**src/rtl/parking_pkg.sv**
```systemverilog
// Shared types for the parking-lot occupancy path: gate sequence states and
// the {a,b} beam-sensor pair encoding.
package parking_pkg;

    typedef enum logic [2:0] {
        IDLE = 3'd0,
        E1   = 3'd1,
        E2   = 3'd2,
        E3   = 3'd3,
        X1   = 3'd4,
        X2   = 3'd5,
        X3   = 3'd6,
        BAD  = 3'd7
    } gate_state_t;

    // Bit 1 is the outer beam (a), bit 0 the inner beam (b); 1 = blocked.
    typedef logic [1:0] sens_t;

    localparam sens_t P_NONE = 2'b00;
    localparam sens_t P_A    = 2'b10;
    localparam sens_t P_AB   = 2'b11;
    localparam sens_t P_B    = 2'b01;

endpackage

```
**src/rtl/gate_decoder.sv**
```systemverilog
// One gate: two-flop synchronizer on the A/B beams followed by the passage
// sequence FSM, which emits a registered one-cycle enter or exit pulse.
module gate_decoder
    import parking_pkg::*;
(
    input  logic clk,
    input  logic reset,
    input  logic a_sens,
    input  logic b_sens,
    output logic enter_evt,
    output logic exit_evt
);

    sens_t       sync_p0;
    sens_t       sync_p1;
    gate_state_t state;

    always_ff @(posedge clk or posedge reset) begin
        if (reset) begin
            sync_p0   <= P_NONE;
            sync_p1   <= P_NONE;
            state     <= IDLE;
            enter_evt <= 1'b0;
            exit_evt  <= 1'b0;
        end else begin
            // sync_p0 may go metastable; only sync_p1 feeds the FSM
            sync_p0   <= {a_sens, b_sens};
            sync_p1   <= sync_p0;
            enter_evt <= 1'b0;
            exit_evt  <= 1'b0;
            case (state)
                IDLE: begin
                    if (sync_p1 == P_A)      state <= E1;
                    else if (sync_p1 == P_B) state <= X1;
                end
                E1: case (sync_p1)
                    P_NONE: state <= IDLE;
                    P_A:    state <= E1;
                    P_AB:   state <= E2;
                    P_B:    state <= BAD;
                endcase
                E2: case (sync_p1)
                    P_NONE: state <= IDLE;
                    P_A:    state <= E1;
                    P_AB:   state <= E2;
                    P_B:    state <= E3;
                endcase
                E3: case (sync_p1)
                    P_NONE: begin
                        state     <= IDLE;
                        enter_evt <= 1'b1;
                    end
                    P_A:    state <= BAD;
                    P_AB:   state <= E2;
                    P_B:    state <= E3;
                endcase
                X1: case (sync_p1)
                    P_NONE: state <= IDLE;
                    P_A:    state <= BAD;
                    P_AB:   state <= X2;
                    P_B:    state <= X1;
                endcase
                X2: case (sync_p1)
                    P_NONE: state <= IDLE;
                    P_A:    state <= X3;
                    P_AB:   state <= X2;
                    P_B:    state <= X1;
                endcase
                X3: case (sync_p1)
                    P_NONE: begin
                        state    <= IDLE;
                        exit_evt <= 1'b1;
                    end
                    P_A:    state <= X3;
                    P_AB:   state <= X2;
                    P_B:    state <= BAD;
                endcase
                BAD: begin
                    if (sync_p1 == P_NONE) state <= IDLE;
                end
                default: state <= IDLE;
            endcase
        end
    end

endmodule

```
**src/rtl/parking_lot_ctrl.sv**
```systemverilog
// Lot occupancy controller: per-gate passage decoders merged into one
// saturating occupancy counter with full/empty/entry-allowed indicators.
module parking_lot_ctrl
    import parking_pkg::*;
#(
    parameter int NUM_GATES = 2,
    parameter int CAPACITY  = 16,
    parameter int CNT_W     = 5
) (
    input  logic                 clk,
    input  logic                 reset,
    input  logic [NUM_GATES-1:0] a_sens,
    input  logic [NUM_GATES-1:0] b_sens,
    output logic [NUM_GATES-1:0] enter_evt,
    output logic [NUM_GATES-1:0] exit_evt,
    output logic [CNT_W-1:0]     occupancy,
    output logic                 full,
    output logic                 empty,
    output logic                 entry_allowed,
    output logic                 overflow,
    output logic                 underflow
);

    localparam int SUM_W = CNT_W + 3;
    localparam logic signed [SUM_W-1:0] CAP_S = SUM_W'(CAPACITY);

    function automatic logic signed [SUM_W-1:0] popcount(input logic [NUM_GATES-1:0] v);
        logic signed [SUM_W-1:0] cnt;
        cnt = '0;
        for (int i = 0; i < NUM_GATES; i++) begin
            if (v[i]) cnt = cnt + SUM_W'(1);
        end
        return cnt;
    endfunction

    function automatic logic [CNT_W-1:0] sat_occ(input logic signed [SUM_W-1:0] v);
        if (v > CAP_S)
            return CNT_W'(CAPACITY);
        else if (v < 0)
            return '0;
        else
            return v[CNT_W-1:0];
    endfunction

    for (genvar g = 0; g < NUM_GATES; g++) begin : g_gate
        gate_decoder u_gate (
            .clk       (clk),
            .reset     (reset),
            .a_sens    (a_sens[g]),
            .b_sens    (b_sens[g]),
            .enter_evt (enter_evt[g]),
            .exit_evt  (exit_evt[g])
        );
    end

    // Entries and exits of the same cycle net out before clamping
    logic signed [SUM_W-1:0] next_p0;

    always_comb begin
        next_p0 = signed'({3'b000, occupancy}) + popcount(enter_evt) - popcount(exit_evt);
    end

    always_ff @(posedge clk or posedge reset) begin
        if (reset) begin
            occupancy <= '0;
            overflow  <= 1'b0;
            underflow <= 1'b0;
        end else begin
            occupancy <= sat_occ(next_p0);
            overflow  <= (next_p0 > CAP_S);
            underflow <= (next_p0 < 0);
        end
    end

    assign full          = (occupancy == CNT_W'(CAPACITY));
    assign empty         = (occupancy == '0);
    assign entry_allowed = !full;

endmodule

```
**config.mk**
```make
export PLATFORM = asap7
export DESIGN_NAME = parking_lot_ctrl
export DESIGN_NICKNAME = d
export VERILOG_FILES = /design/src/rtl/parking_pkg.sv /design/src/rtl/gate_decoder.sv /design/src/rtl/parking_lot_ctrl.sv
export SDC_FILE = /design/constraint.sdc
export NUM_CORES = 1
export LEC_CHECK = 0
export ABC_AREA = 1
export BUFFER_PORTS_ARGS = -buffer_cell BUFx2_ASAP7_75t_R
export CAP_MARGIN = 20
export CORE_MARGIN = 1.2
export CORE_UTILIZATION = 55
export CORNER = TC
export DETAILED_ROUTE_END_ITERATION = 8
export PLACE_DENSITY = 0.77
export RECOVER_POWER = 100
export SLEW_MARGIN = 5
export SYNTH_ARGS = -nofsm -noshare
export SYNTH_HDL_FRONTEND = slang
export SYNTH_SLANG_ARGS = --single-unit
```
**constraint.sdc**
```tcl
# times in ps, capacitances in fF
create_clock -name clk -period 480 [get_ports clk]
set_input_delay 48 -clock clk [delete_from_list [all_inputs] [get_ports clk]]
set_output_delay 48 -clock clk [all_outputs]
set_load 5 [all_outputs]
```
==> results of run 1 <==
==> worst register-to-register path, stage by stage, from the launching register on <==
cell,delay (ps)
DFFASRHQNx1_ASAP7_75t_R,79
INVx1_ASAP7_75t_R,19
NAND2x1_ASAP7_75t_R,20
FAx1_ASAP7_75t_R,55
INVx1_ASAP7_75t_R,22
FAx1_ASAP7_75t_R,40
INVx1_ASAP7_75t_R,21
FAx1_ASAP7_75t_R,70
NOR2x1_ASAP7_75t_R,24
OAI21x1_ASAP7_75t_R,16
NOR2x1_ASAP7_75t_R,15
OAI21x1_ASAP7_75t_R,22
AOI21x1_ASAP7_75t_R,18
==> final timing paths <==
path | start | endpoint | slack, ps | depth (start not counted)
setup / recovery | g_gate[1].u_gate.enter_evt | occupancy[3] | 40 | 12
hold / removal | a_sens[0] | g_gate[0].u_gate.sync_p0[1] | 5 | 2
setup reg to reg | g_gate[1].u_gate.enter_evt | occupancy[3] | 40 | 12
hold reg to reg | g_gate[1].u_gate.sync_p0[0] | g_gate[1].u_gate.sync_p1[0] | 45 | 1
max in group asynchronous | reset | occupancy[2] | 402 | 2
min in group asynchronous | reset | g_gate[0].u_gate.state[2] | 41 | 2
==> cells in the final DEF (no fill, tap or decap), drive strengths merged <==
cell type  Yosys  final
OAI21          4      4
TIEHI          1     25
AOI21          7      7
XNOR2          3      3
DFFASRHQN     25     25
AO21           3      3
NOR3           1      1
AND3          13     13
NOR2          20     20
OA21           4      4
NAND2         14     14
AND2          13     13
OR2            2      2
INV           42     43
AOI211         4      4
AND4           5      5
BUF            5     26
XOR2           5      5
FA             3      3
==> cell usage after synthesis <==
cell,n
INVx1_ASAP7_75t_R,41
DFFASRHQNx1_ASAP7_75t_R,25
NOR2x1_ASAP7_75t_R,20
NAND2x1_ASAP7_75t_R,14
AND3x1_ASAP7_75t_R,13
AND2x2_ASAP7_75t_R,12
AOI21x1_ASAP7_75t_R,7
AND4x1_ASAP7_75t_R,5
AOI211x1_ASAP7_75t_R,4
BUFx2_ASAP7_75t_R,4
OA21x2_ASAP7_75t_R,4
OAI21x1_ASAP7_75t_R,4
AO21x1_ASAP7_75t_R,3
FAx1_ASAP7_75t_R,3
XNOR2x2_ASAP7_75t_R,3
XOR2x1_ASAP7_75t_R,3
OR2x2_ASAP7_75t_R,2
XOR2x2_ASAP7_75t_R,2
AND2x4_ASAP7_75t_R,1
BUFx3_ASAP7_75t_R,1
INVx2_ASAP7_75t_R,1
NOR3x1_ASAP7_75t_R,1
TIEHIx1_ASAP7_75t_R,1
==> sequential cells by signal (all words and copies together) (netlist names) <==
name / cells
g_gate.u_gate.sync_p1: 4
g_gate.u_gate.exit_evt: 2
underflow: 1
g_gate.u_gate.sync_p0: 4
occupancy: 5
overflow: 1
g_gate.u_gate.enter_evt: 2
g_gate.u_gate.state: 6
==> power by group through the flow <==
stage	combinational, mW	sequential, mW	clock (mW)
after floorplan	0.161	0.0931	0
after global placement	0.181	0.0954	0
after detailed placement	0.183	0.0962	0
after CTS	0.184	0.0941	0.0286
after global routing	0.194	0.0960	0.0305
final	0.183	0.0941	0.0280
==> metrics by stage <==
stage	setup WS, ps	util (%)	hold WS (ps)	area [um2]	instances
after floorplan	73.82	-	37.62	23.55	198
after global placement	59.67	66.00	46.71	25.89	258
after detailed placement	44.78	66.00	47.38	25.89	258
after CTS	37.60	67.60	3.535	26.52	266
after global routing	10.80	67.56	0.2097	26.51	266
final	39.51	67.56	4.835	26.51	266
==> metal layers <==
layer | track usage [%] | wire (um) | up-vias
M1 | - | - | 579
M2 | 12.21 | 124 | 789
M3 | 12.93 | 178 | 61
M4 | 1.919 | 27 | 8
M5 | 1.612 | 6 | 0
M6 | 0 | 0 | 0
M7 | 0 | 0 | -
==> cells by family after synthesis <==
group / after synthesis
flops: 25
xor+xnor: 8
buf+inv: 47
simple gates: 68
fa+ha+maj: 3
other cells: 1
compound gates: 22
==> final cells by class <==
type	instances	area, um2	area share [%]
clock inverters	1	0.1166	0.4400
multi-input cells	101	10.75	40.54
well taps	46	1.341	5.061
clock buffers	3	0.2187	0.8251
flip-flops and latches	25	9.477	35.75
repair buffers	23	1.677	6.326
tie cells	25	1.094	4.125
inverters	42	1.837	6.931
==> results.md, run 1 <==
* DR pass1 iterations at 2
* Number of placement rows at 23
* Post-route total power at 0.3048 mW
* Vias post-DR at around 1,400
* Pin count of the biggest net entering global routing at 26
* Number of I/O pins at 20
* XOR/XNOR share of the synthesized area at slightly below 6%
* Critical Path Max Stage Delay at roughly 79 ps
* Die area at approximately 77 um2
* Area fraction of the dominant cell type after synthesis at 42.13%
* Post-synthesis to final-layout area growth at 17.82%
* Maximum frequency from static timing analysis at roughly 2300 MHz
* Data required time of the worst path at ~510 ps
* Maximum clock path buffer count at 2
* Unrepaired setup endpoints after global routing: no
* Post-CTS setup repair buffer count at 0
* DRC Markers at 0
* CTS sink count at 25
* TritonCTS clock tree: done
* Adder-Cell Fraction of Synth Area at 2.722%
* H-tree level count at 1
* Number of distinct library cells after synthesis at 23
* Final Cycle Share at roughly nine tenths
* Switching power at between 0.1 and 0.15 mW
* Startpoint Class: flip-flop
* Routed via count divided by cell count at 5.402
* Worst min-delay path category: input pin to flip-flop
* Largest fanout on the critical path at 4
* Average size of a mapped cell at about 0.13 um2
* Horizontal extent of the die at 8.795 um
* Initial standard-cell utilization of the core at around 57%
* TritonCTS Buffers at 3
* Internal power component at 0.1574 mW
* Number of setup violations in the final report at 0
* Tmin final at ~440 ps
* Worst path cell trace: INVx1 -> NAND2x1 -> FAx1 -> INVx1 -> FAx1 -> INVx1 -> FAx1 -> NOR2x1 -> OAI21x1 -> NOR2x1 -> OAI21x1 -> AOI21x1
* Kind of end point of the critical path: flip-flop
* Combined buffer and inverter count along the critical path at 3
* Sum of routed wire length over all layers at between 300 and 400 um
* Combinational family with the most area after synthesis: simple AND/OR/NAND/NOR gates
* Wire length of the first global-routing pass at 608 um
* Share of total power in sequential cells at a little under a third
* Count of final max-slew check failures at 0
* Core region area at approximately 40 um2
* Fill count at 215
* Count of inserted antenna diode cells at 0
* Via count of the first global-routing pass at roughly 1,500
* Result of the run: complete, no violations
* Portion of the post-synthesis area used by sequential elements at a little over two fifths
* Clock transition at the registers of the reported paths at roughly 45 ps
* Placer's final routability congestion estimate at 0.4934
* Worst vdd rail ir drop at 4.691 mV
* Synthesized instance count at roughly 170
* Die H at between 8 and 9 um
* Area leader, netlist: DFFASRHQNx1_ASAP7_75t_R
* Total power divided by cell area at ~11,000 nW/um2
* Compound-Gate Fraction of Synth Area at 11.80%
* Clock skew after layout at slightly above 5 ps
* Critical Path AT at roughly 470 ps
* Critical path class: flip-flop to flip-flop
* Synth area leaders: DFFASRHQNx1_ASAP7_75t_R (42%), INVx1_ASAP7_75t_R (8.0%), NOR2x1_ASAP7_75t_R (7.8%), NAND2x1_ASAP7_75t_R (5.4%), AND3x1_ASAP7_75t_R (5.1%)
* Total track usage at under 10%
* Clk Tree Root Cell: BUFx2_ASAP7_75t_R
* Transition time of the tightest slew-check pin at 206.3 ps
* Detailed-placement wirelength estimate at around 280 um
* Worst slew margin relative to its limit at ~36%
* Fraction of final layout cells sized beyond drive strength 1 at between 20% and 30%
* Detailed Route Iter0 Violations at 26
* Clock Latency Late Sink at 51 ps
* Flip-flop and latch count after synthesis at 25
* Antenna Nets Post-Route at 0
* Post-cts resize count at 0
* Netlist Area Pre-Place at around 22 um2
* Routed wirelength normalized by instance count at 1.267 um
* Simple-gate portion of the synthesized area at between 20% and 30%
* Number of max-cap violations at 0
* Clock power frac at a little under a tenth
* Gate family responsible for the most delay along the worst path: adder cells
* Warnings, synthesis at 1
* Final global-route overflow total at 0
* Slowest cell on the critical path: DFFASRHQNx1_ASAP7_75t_R
* Setup tns final at 0 ps
* Leakage power total at ~17 nW
* Switching share of power at about half
* Post-cts hold buffer count at 4
* Number of endpoints with negative hold slack in the final report at 0
* Number of buffers inserted by port buffering at 19
* Part of the power in combinational logic at about three fifths
* Final net count at 230
No activity file was read; power rests on OpenSTA's default activity.
==> inputs of run 2 (changes only) <==
- HOLD_SLACK_MARGIN: unset -> 10.0
==> run 2 against run 1 <==
Effect of this change: design area is 1.1% higher; global-route usage grew 0.084 points; utilization up 0.74 points; clock power about the same; via count increased by 1.3%; first-iteration DRC count is 12% higher; count of clock-buffer cells in the layout stayed put; largest cell class unchanged.
==> results.md, run 2 (synthesis gave the netlist of run 1 again) <==
* Result of the run: complete, no violations
* Clock transition at the registers of the reported paths at 45 ps (about the same)
* Number of setup violations in the final report at 0 (unchanged)
* Wl on M2 at 120 um (-3.2%)
* R2r setup slk at 39 ps (about the same)
* Die H at 8.795 um (unchanged)
* Post-cts resize count at 0 (unchanged)
* Capture instance of the worst register-to-register path: occupancy[3]
* Final standard cell area without fillers at 26.80 um2 (+1.1%)
* Routed via count divided by cell count at 5.389 (-0.25%)
* Hold Crit Depth at 3 (+1)
* Total placed instance area at 25.89 um2 (unchanged)
* Number of buffers inserted by port buffering at 19 (unchanged)
* Number of placed instances, taps included at 258 (unchanged)
* Most common cell after layout, fill and taps aside: INVx1_ASAP7_75t_R
* Count of inserted antenna diode cells at 0 (unchanged)
* Unrepaired setup endpoints after global routing: no
* Capturing element of the worst setup path: occupancy[3]
* Clock skew after layout at 5.076 ps (+0.01117 ps)
* Number of endpoints with negative hold slack in the final report at 0 (unchanged)
* Critical Path AT at 473 ps (about the same)
* Final Cycle Share at 91.80% (about the same)
* Kind of end point of the critical path: flip-flop
* Maximum clock path buffer count at 2 (unchanged)
* Largest registers in the final layout: g_gate.u_gate.state (6), occupancy (5)
* Worst slew margin relative to its limit at 35.64% (+0.12 points)
* TritonCTS Buffers at 3 (unchanged)
* Tmin final at 440.6 ps (+0.1480 ps)
* Final net count at 234 (+1.7%)
* R2R depth at 12 (unchanged)
* Startpoint Class: flip-flop
* Antenna Nets Post-Route at 0 (unchanged)
* CTS sink count at 25 (unchanged)
* Final cell count without fillers at 270 (+1.5%)
* Critical path class: flip-flop to flip-flop
* M3 Wirelength at 180 um (+1.1%)
* Number of placement rows at 23 (unchanged)
* DRC Markers at 0 (unchanged)
* Count of final max-slew check failures at 0 (unchanged)
* Worst vdd rail ir drop at 4.692 mV (about the same)
* Total track usage at 6.007% (+0.084 points)
* Commonest cells after routing, fill and taps aside: INVx1_ASAP7_75t_R (42), BUFx2_ASAP7_75t_R (30), DFFASRHQNx1_ASAP7_75t_R (25), TIEHIx1_ASAP7_75t_R (25), NOR2x1_ASAP7_75t_R (20)
* Maximum frequency from static timing analysis at 2269 MHz (about the same)
* Placer's final routability congestion estimate at 0.4934 (unchanged)
* Clk Tree Root Cell: BUFx2_ASAP7_75t_R
* Pin count of the biggest net entering global routing at 26 (unchanged)
* Worst min-delay path category: input pin to flip-flop
* DR pass1 iterations at 2 (unchanged)
* Register with the highest flop count: g_gate.u_gate.state
* Routed wirelength normalized by instance count at 1.248 um (-1.5%)
* Wire length of the first global-routing pass at 618 um (+1.6%)
* Crit path from: g_gate[1].u_gate.enter_evt
* Detailed-placement wirelength estimate at 284.9 um (unchanged)
* Fraction of final layout cells sized beyond drive strength 1 at 24.55% (+1.4 points)
* Core region area at 39.23 um2 (unchanged)
* Post-cts hold buffer count at 8 (+4)
* Post-synthesis to final-layout area growth at 19.12%
* Leakage power total at 16.94 nW (+1.6%)
* Horizontal extent of the die at 8.795 um (unchanged)
* Via count of the first global-routing pass at 1,511 (+2.2%)
* Total power divided by cell area at 11,390 nW/um2 (-0.97%)
* Sum of routed wire length over all layers at 337 um (unchanged)
* Die area at 77.35 um2 (unchanged)
* Setup tns final at 0 ps (unchanged)
* Transition time of the tightest slew-check pin at 205.9 ps (-0.3860 ps)
* Number of I/O pins at 20 (unchanged)
* H-tree level count at 1 (unchanged)
* Initial standard-cell utilization of the core at 57.34% (unchanged)
* Number of max-cap violations at 0 (unchanged)
* TritonCTS clock tree: done
* Largest fanout on the critical path at 4 (unchanged)
* Final global-route overflow total at 0 (unchanged)
* Clock Latency Late Sink at 51 ps (about the same)
* Max reg flops at 6 (unchanged)
* Vias post-DR at 1,455 (+1.3%)
* Post-CTS setup repair buffer count at 0 (unchanged)
* Detailed Route Iter0 Violations at 29 (+12%)
* Data required time of the worst path at 513 ps (about the same)
* Launch instance of the worst register-to-register path: g_gate[1].u_gate.enter_evt
* M4 wire length at 30 um (+11%)
## run 2: layer usage
layer  vias up  GRT usage, %  part of all wire [%]
M6           0             0                     0
M5           0         1.612                   1.8
M3          67         13.18                    53
M4           8         1.919                   8.9
M1         587             -                     -
M2         793         12.35                    36
M7           -             0                     0
## run 2: how the worst min path moves through the flow
stage	start	to	slack (ps)
3_5_place_dp	g_gate[1].u_gate.sync_p0[0]	g_gate[1].u_gate.sync_p1[0]	47
2_1_floorplan	b_sens[0]	g_gate[0].u_gate.sync_p0[0]	38
5_1_grt	b_sens[0]	g_gate[0].u_gate.sync_p0[0]	18
6_report	b_sens[0]	g_gate[0].u_gate.sync_p0[0]	21
4_1_cts	b_sens[1]	g_gate[1].u_gate.sync_p0[0]	20
3_3_place_gp	g_gate[1].u_gate.sync_p0[0]	g_gate[1].u_gate.sync_p1[0]	47
## run 2: area by class of cell
type                    instances  area (um2)
clock buffers                   3      0.2187
clock inverters                 1      0.1166
fillers                       212       12.44
inverters                      42       1.837
multi-input cells             101       10.75
flip-flops and latches         25       9.477
well taps                      46       1.341
tie cells                      25       1.094
repair buffers                 27       1.968
## run 2: power by group
part	leakage, nW	total, mW	internal (mW)	switching (mW)
clock	0.358	0.0280	0.00805	0.0199
sequential	4.16	0.0941	0.0733	0.0207
combinational	12.4	0.183	0.0764	0.107
## run 2: through the flow
stage	hold slack, ps	worst slack (ps)	util, %	total power [mW]
after floorplan	37.62	73.82	-	0.2543
after global placement	46.71	59.67	66.00	0.2762
after detailed placement	47.38	44.78	66.00	0.2792
after CTS	20.30	37.60	68.34	0.3076
after global routing	17.66	10.80	68.30	0.3209
final	21.42	39.37	68.30	0.3052
## run 2: critical path, cell delays in order (launching register included)
cell and delay, ps:
DFFASRHQNx1_ASAP7_75t_R 79, INVx1_ASAP7_75t_R 19, NAND2x1_ASAP7_75t_R 20, FAx1_ASAP7_75t_R 55, INVx1_ASAP7_75t_R 22, FAx1_ASAP7_75t_R 39, INVx1_ASAP7_75t_R 21, FAx1_ASAP7_75t_R 71
NOR2x1_ASAP7_75t_R 24, OAI21x1_ASAP7_75t_R 16, NOR2x1_ASAP7_75t_R 15, OAI21x1_ASAP7_75t_R 22, AOI21x1_ASAP7_75t_R 17
==> inputs of run 3 (changes only) <==
- SYNTH_HIERARCHICAL: unset -> 1
- SYNTH_MINIMUM_KEEP_SIZE: unset -> 0
==> run 3 against run 2 <==
Effect of this change: total power grew 25%; setup slack better by 3.1 ps; largest power group unchanged; register-to-register slack better by 3 ps; fmax grew 0.71%; critical path type unchanged.
==> results.md, run 3 <==
* Result of the run: complete, no violations
* M2 usage in global routing at 13.50% (+1.1 points)
* Busiest layer in global routing: M2
* Post-cts resize count at 0 (unchanged)
* Hold Crit Depth at 3 (unchanged)
* Worst path cell trace: INVx1 -> AND2x2 -> FAx1 -> INVx1 -> FAx1 -> INVx1 -> XOR2x2 -> NAND3x1 -> INVx1 -> OAI21x1 -> NAND2x1 -> AOI21x1
* Final global-route overflow total at 0 (unchanged)
* Max reg flops at 6 (unchanged)
* Core region area at 47.02 um2 (+20%)
* Synth top cells by count: INVx1_ASAP7_75t_R (38), DFFASRHQNx1_ASAP7_75t_R (25), AOI21x1_ASAP7_75t_R (16)
* Wire length of the first global-routing pass at 694 um (+12%)
* Warnings, synthesis at 34 (+33)
* Clock Latency Late Sink at 53 ps (about the same)
* Global-route track usage on M3 at 11.89% (-1.3 points)
* Gate family responsible for the most delay along the worst path: adder cells
* Worst vdd rail ir drop at 2.729 mV (-42%)
* Clock skew after layout at 6.256 ps (+1.180 ps)
* Kind of end point of the critical path: flip-flop
* Die area at 88.91 um2 (+15%)
* Total track usage at 5.936% (-0.071 points)
* Setup tns final at 0 ps (unchanged)
* R2r setup slk at 42 ps (+3 ps)
* CTS sink count at 25 (unchanged)
* Slowest cell on the critical path: FAx1_ASAP7_75t_R
* Startpoint Class: flip-flop
* Critical path class: flip-flop to flip-flop
* Worst slew margin relative to its limit at 61.76% (+26 points)
* Detailed Route Iter0 Violations at 22 (-24%)
* Number of setup violations in the final report at 0 (unchanged)
* Via count of the first global-routing pass at 1,590 (+5.2%)
* Area fraction of the dominant cell type after synthesis at 34.87% (-7.3 points)
* Transition time of the tightest slew-check pin at 122.4 ps (-83.58 ps)
* Commonest cells after routing, fill and taps aside: INVx1_ASAP7_75t_R (40), BUFx2_ASAP7_75t_R (31), DFFASRHQNx1_ASAP7_75t_R (25), TIEHIx1_ASAP7_75t_R (25), AOI21x1_ASAP7_75t_R (16)
* Register with the highest flop count: g_gate.u_gate/state
* Maximum clock path buffer count at 2 (unchanged)
* Synth area leaders: DFFASRHQNx1_ASAP7_75t_R (35%), NOR2x2_ASAP7_75t_R (8.0%), AOI21x1_ASAP7_75t_R (6.9%), INVx1_ASAP7_75t_R (6.1%), OAI21x1_ASAP7_75t_R (6.0%)
* R2R depth at 12 (unchanged)
* Pin count of the biggest net entering global routing at 17 (-35%)
* Number of placement rows at 25 (+8.7%)
* Data required time of the worst path at 512 ps (about the same)
* DRC Markers at 0 (unchanged)
* M4 Usage GRT at 1.620% (-0.30 points)
* H-tree level count at 1 (unchanged)
* TritonCTS Buffers at 3 (unchanged)
* Routed wirelength normalized by instance count at 1.330 um (+6.6%)
* Count of inserted antenna diode cells at 0 (unchanged)
* Most common cell after layout, fill and taps aside: INVx1_ASAP7_75t_R
* Number of I/O pins at 20 (unchanged)
* Largest registers in the final layout: g_gate.u_gate/state (6), occupancy (5)
* Critical Path AT at 470 ps (-3 ps)
* Combined buffer and inverter count along the critical path at 4 (+1)
* Maximum frequency from static timing analysis at 2285 MHz (+0.71%)
* Leakage power total at 21.16 nW (+25%)
* Largest fanout on the critical path at 4 (unchanged)
* Netlist Area Pre-Place at 27.18 um2 (+21%)
* Number of endpoints with negative hold slack in the final report at 0 (unchanged)
* Area leader, netlist: DFFASRHQNx1_ASAP7_75t_R
* Worst hold-check slack at 19.85 ps (-1.562 ps)
* Unrepaired setup endpoints after global routing: no
* Most common cell in the netlist: INVx1_ASAP7_75t_R
* Top flip-flop cell by instance count after synthesis: DFFASRHQNx1_ASAP7_75t_R
* Ys async rst share at 100.0% (unchanged)
* Final design utilization at 66.14% (-2.2 points)
* Initial standard-cell utilization of the core at 57.80% (+0.46 points)
* Vias post-DR at 1,701 (+17%)
* Horizontal extent of the die at 9.429 um (+7.2%)
* Final Cycle Share at 91.16% (-0.64 points)
* Final net count at 256 (+9.4%)
* Worst min-delay path category: input pin to flip-flop
* Average size of a mapped cell at 0.1366 um2 (+5.6%)
* Clk Tree Root Cell: BUFx2_ASAP7_75t_R
* TritonCTS clock tree: done
* Fraction of final layout cells sized beyond drive strength 1 at 34.41% (+9.9 points)
* Detailed-placement wirelength estimate at 327.9 um (+15%)
* Synthesized instance count at 199 (+14%)
* Clock transition at the registers of the reported paths at 48 ps (+3 ps)
* Critical Path Max Stage Delay at 101 ps (+22 ps)
* DR pass1 iterations at 2 (unchanged)
* Count of final max-slew check failures at 0 (unchanged)
* Tmin final at 437.5 ps (-3.085 ps)
* Placer's final routability congestion estimate at 0.5316 (+7.7%)
* Total power divided by cell area at 12,280 nW/um2 (+7.9%)
* Number of max-cap violations at 0 (unchanged)
* Number of placed instances, taps included at 284 (+10%)
* Sum of routed wire length over all layers at 395 um (+17%)
* Number of buffers inserted by port buffering at 19 (unchanged)
* Number of distinct library cells after synthesis at 27 (+17%)
* Die H at 9.429 um (+7.2%)
* Portion of the post-synthesis area used by sequential elements at 34.87% (-7.3 points)
* Routed via count divided by cell count at 5.727 (+6.3%)
* Depth of the critical timing path with buffers and inverters included at 12 (unchanged)
* Final cell count without fillers at 297 (+10%)
* Post-synthesis to final-layout area growth at 14.43%
* Most common cell on crit path: INVx1_ASAP7_75t_R
* Flip-flop and latch count after synthesis at 25 (unchanged)
* Antenna Nets Post-Route at 0 (unchanged)
==> run 3: through the flow <==
step | setup slack [ps] | power (mW) | area, um2
3_5_place_dp | 50.51 | 0.3575 | 30.20
5_1_grt | 23.28 | 0.3978 | 31.10
3_3_place_gp | 57.61 | 0.3560 | 30.20
4_1_cts | 43.34 | 0.3863 | 31.19
2_1_floorplan | 50.81 | 0.3413 | 28.14
6_report | 42.45 | 0.3820 | 31.10
==> run 3: where the power goes <==
part	internal (mW)	leakage [nW]	switching, mW
clock	0.00807	0.358	0.0208
combinational	0.101	16.7	0.148
sequential	0.0724	4.13	0.0315
total	0.182	21.2	0.200
==> run 3: worst paths after layout <==
kind | start | end
min in group asynchronous | reset | occupancy[1]
min | a_sens[1] | g_gate[1].u_gate/sync_p0[1]
min reg2reg | g_gate[0].u_gate/sync_p0[0] | g_gate[0].u_gate/sync_p1[0]
max reg2reg | g_gate[1].u_gate/exit_evt | overflow
max in group asynchronous | reset | g_gate[1].u_gate/sync_p1[1]
max | g_gate[1].u_gate/exit_evt | overflow
==> run 3: cell families after synthesis <==
| group | after synthesis | synth area share [%] |
|---|---|---|
| flip-flops | 25 | 34.87 |
| AND/OR/NAND/NOR | 77 | 33.10 |
| buffers and inverters | 51 | 10.84 |
| adder cells (fa/ha/maj) | 2 | 1.502 |
| AO/OA/AOI/OAI | 31 | 13.30 |
| other | 3 | 0.4828 |
| XOR/XNOR | 10 | 5.901 |
==> run 3: cell type report <==
class / count / area [um2]
clock buffer: 3 / 0.2187
clock inverter: 1 / 0.1166
timing repair buffer: 28 / 2.041
tie: 25 / 1.094
sequential: 25 / 9.477
inverter: 45 / 2.129
fill: 270 / 15.92
multi-input combinational: 120 / 14.57
tap: 50 / 1.458
==> run 3: routing by layer <==
layer | vias to the layer above | routed length (um)
M4 | 14 | 24
M5 | 0 | 11
M7 | - | 0
M2 | 941 | 161
M3 | 71 | 198
M6 | 0 | 0
M1 | 675 | -
==> run 3: what timing repair did <==
item | CTS | global route
setup buffers | 0 | 0
hold buffers | 9 | 0
endpoints found under the hold margin | 29 | 0
==> run 3: worst min-delay path: stages <==
cell	delay [ps]
BUFx2_ASAP7_75t_R	15
BUFx2_ASAP7_75t_R	17
BUFx2_ASAP7_75t_R	17
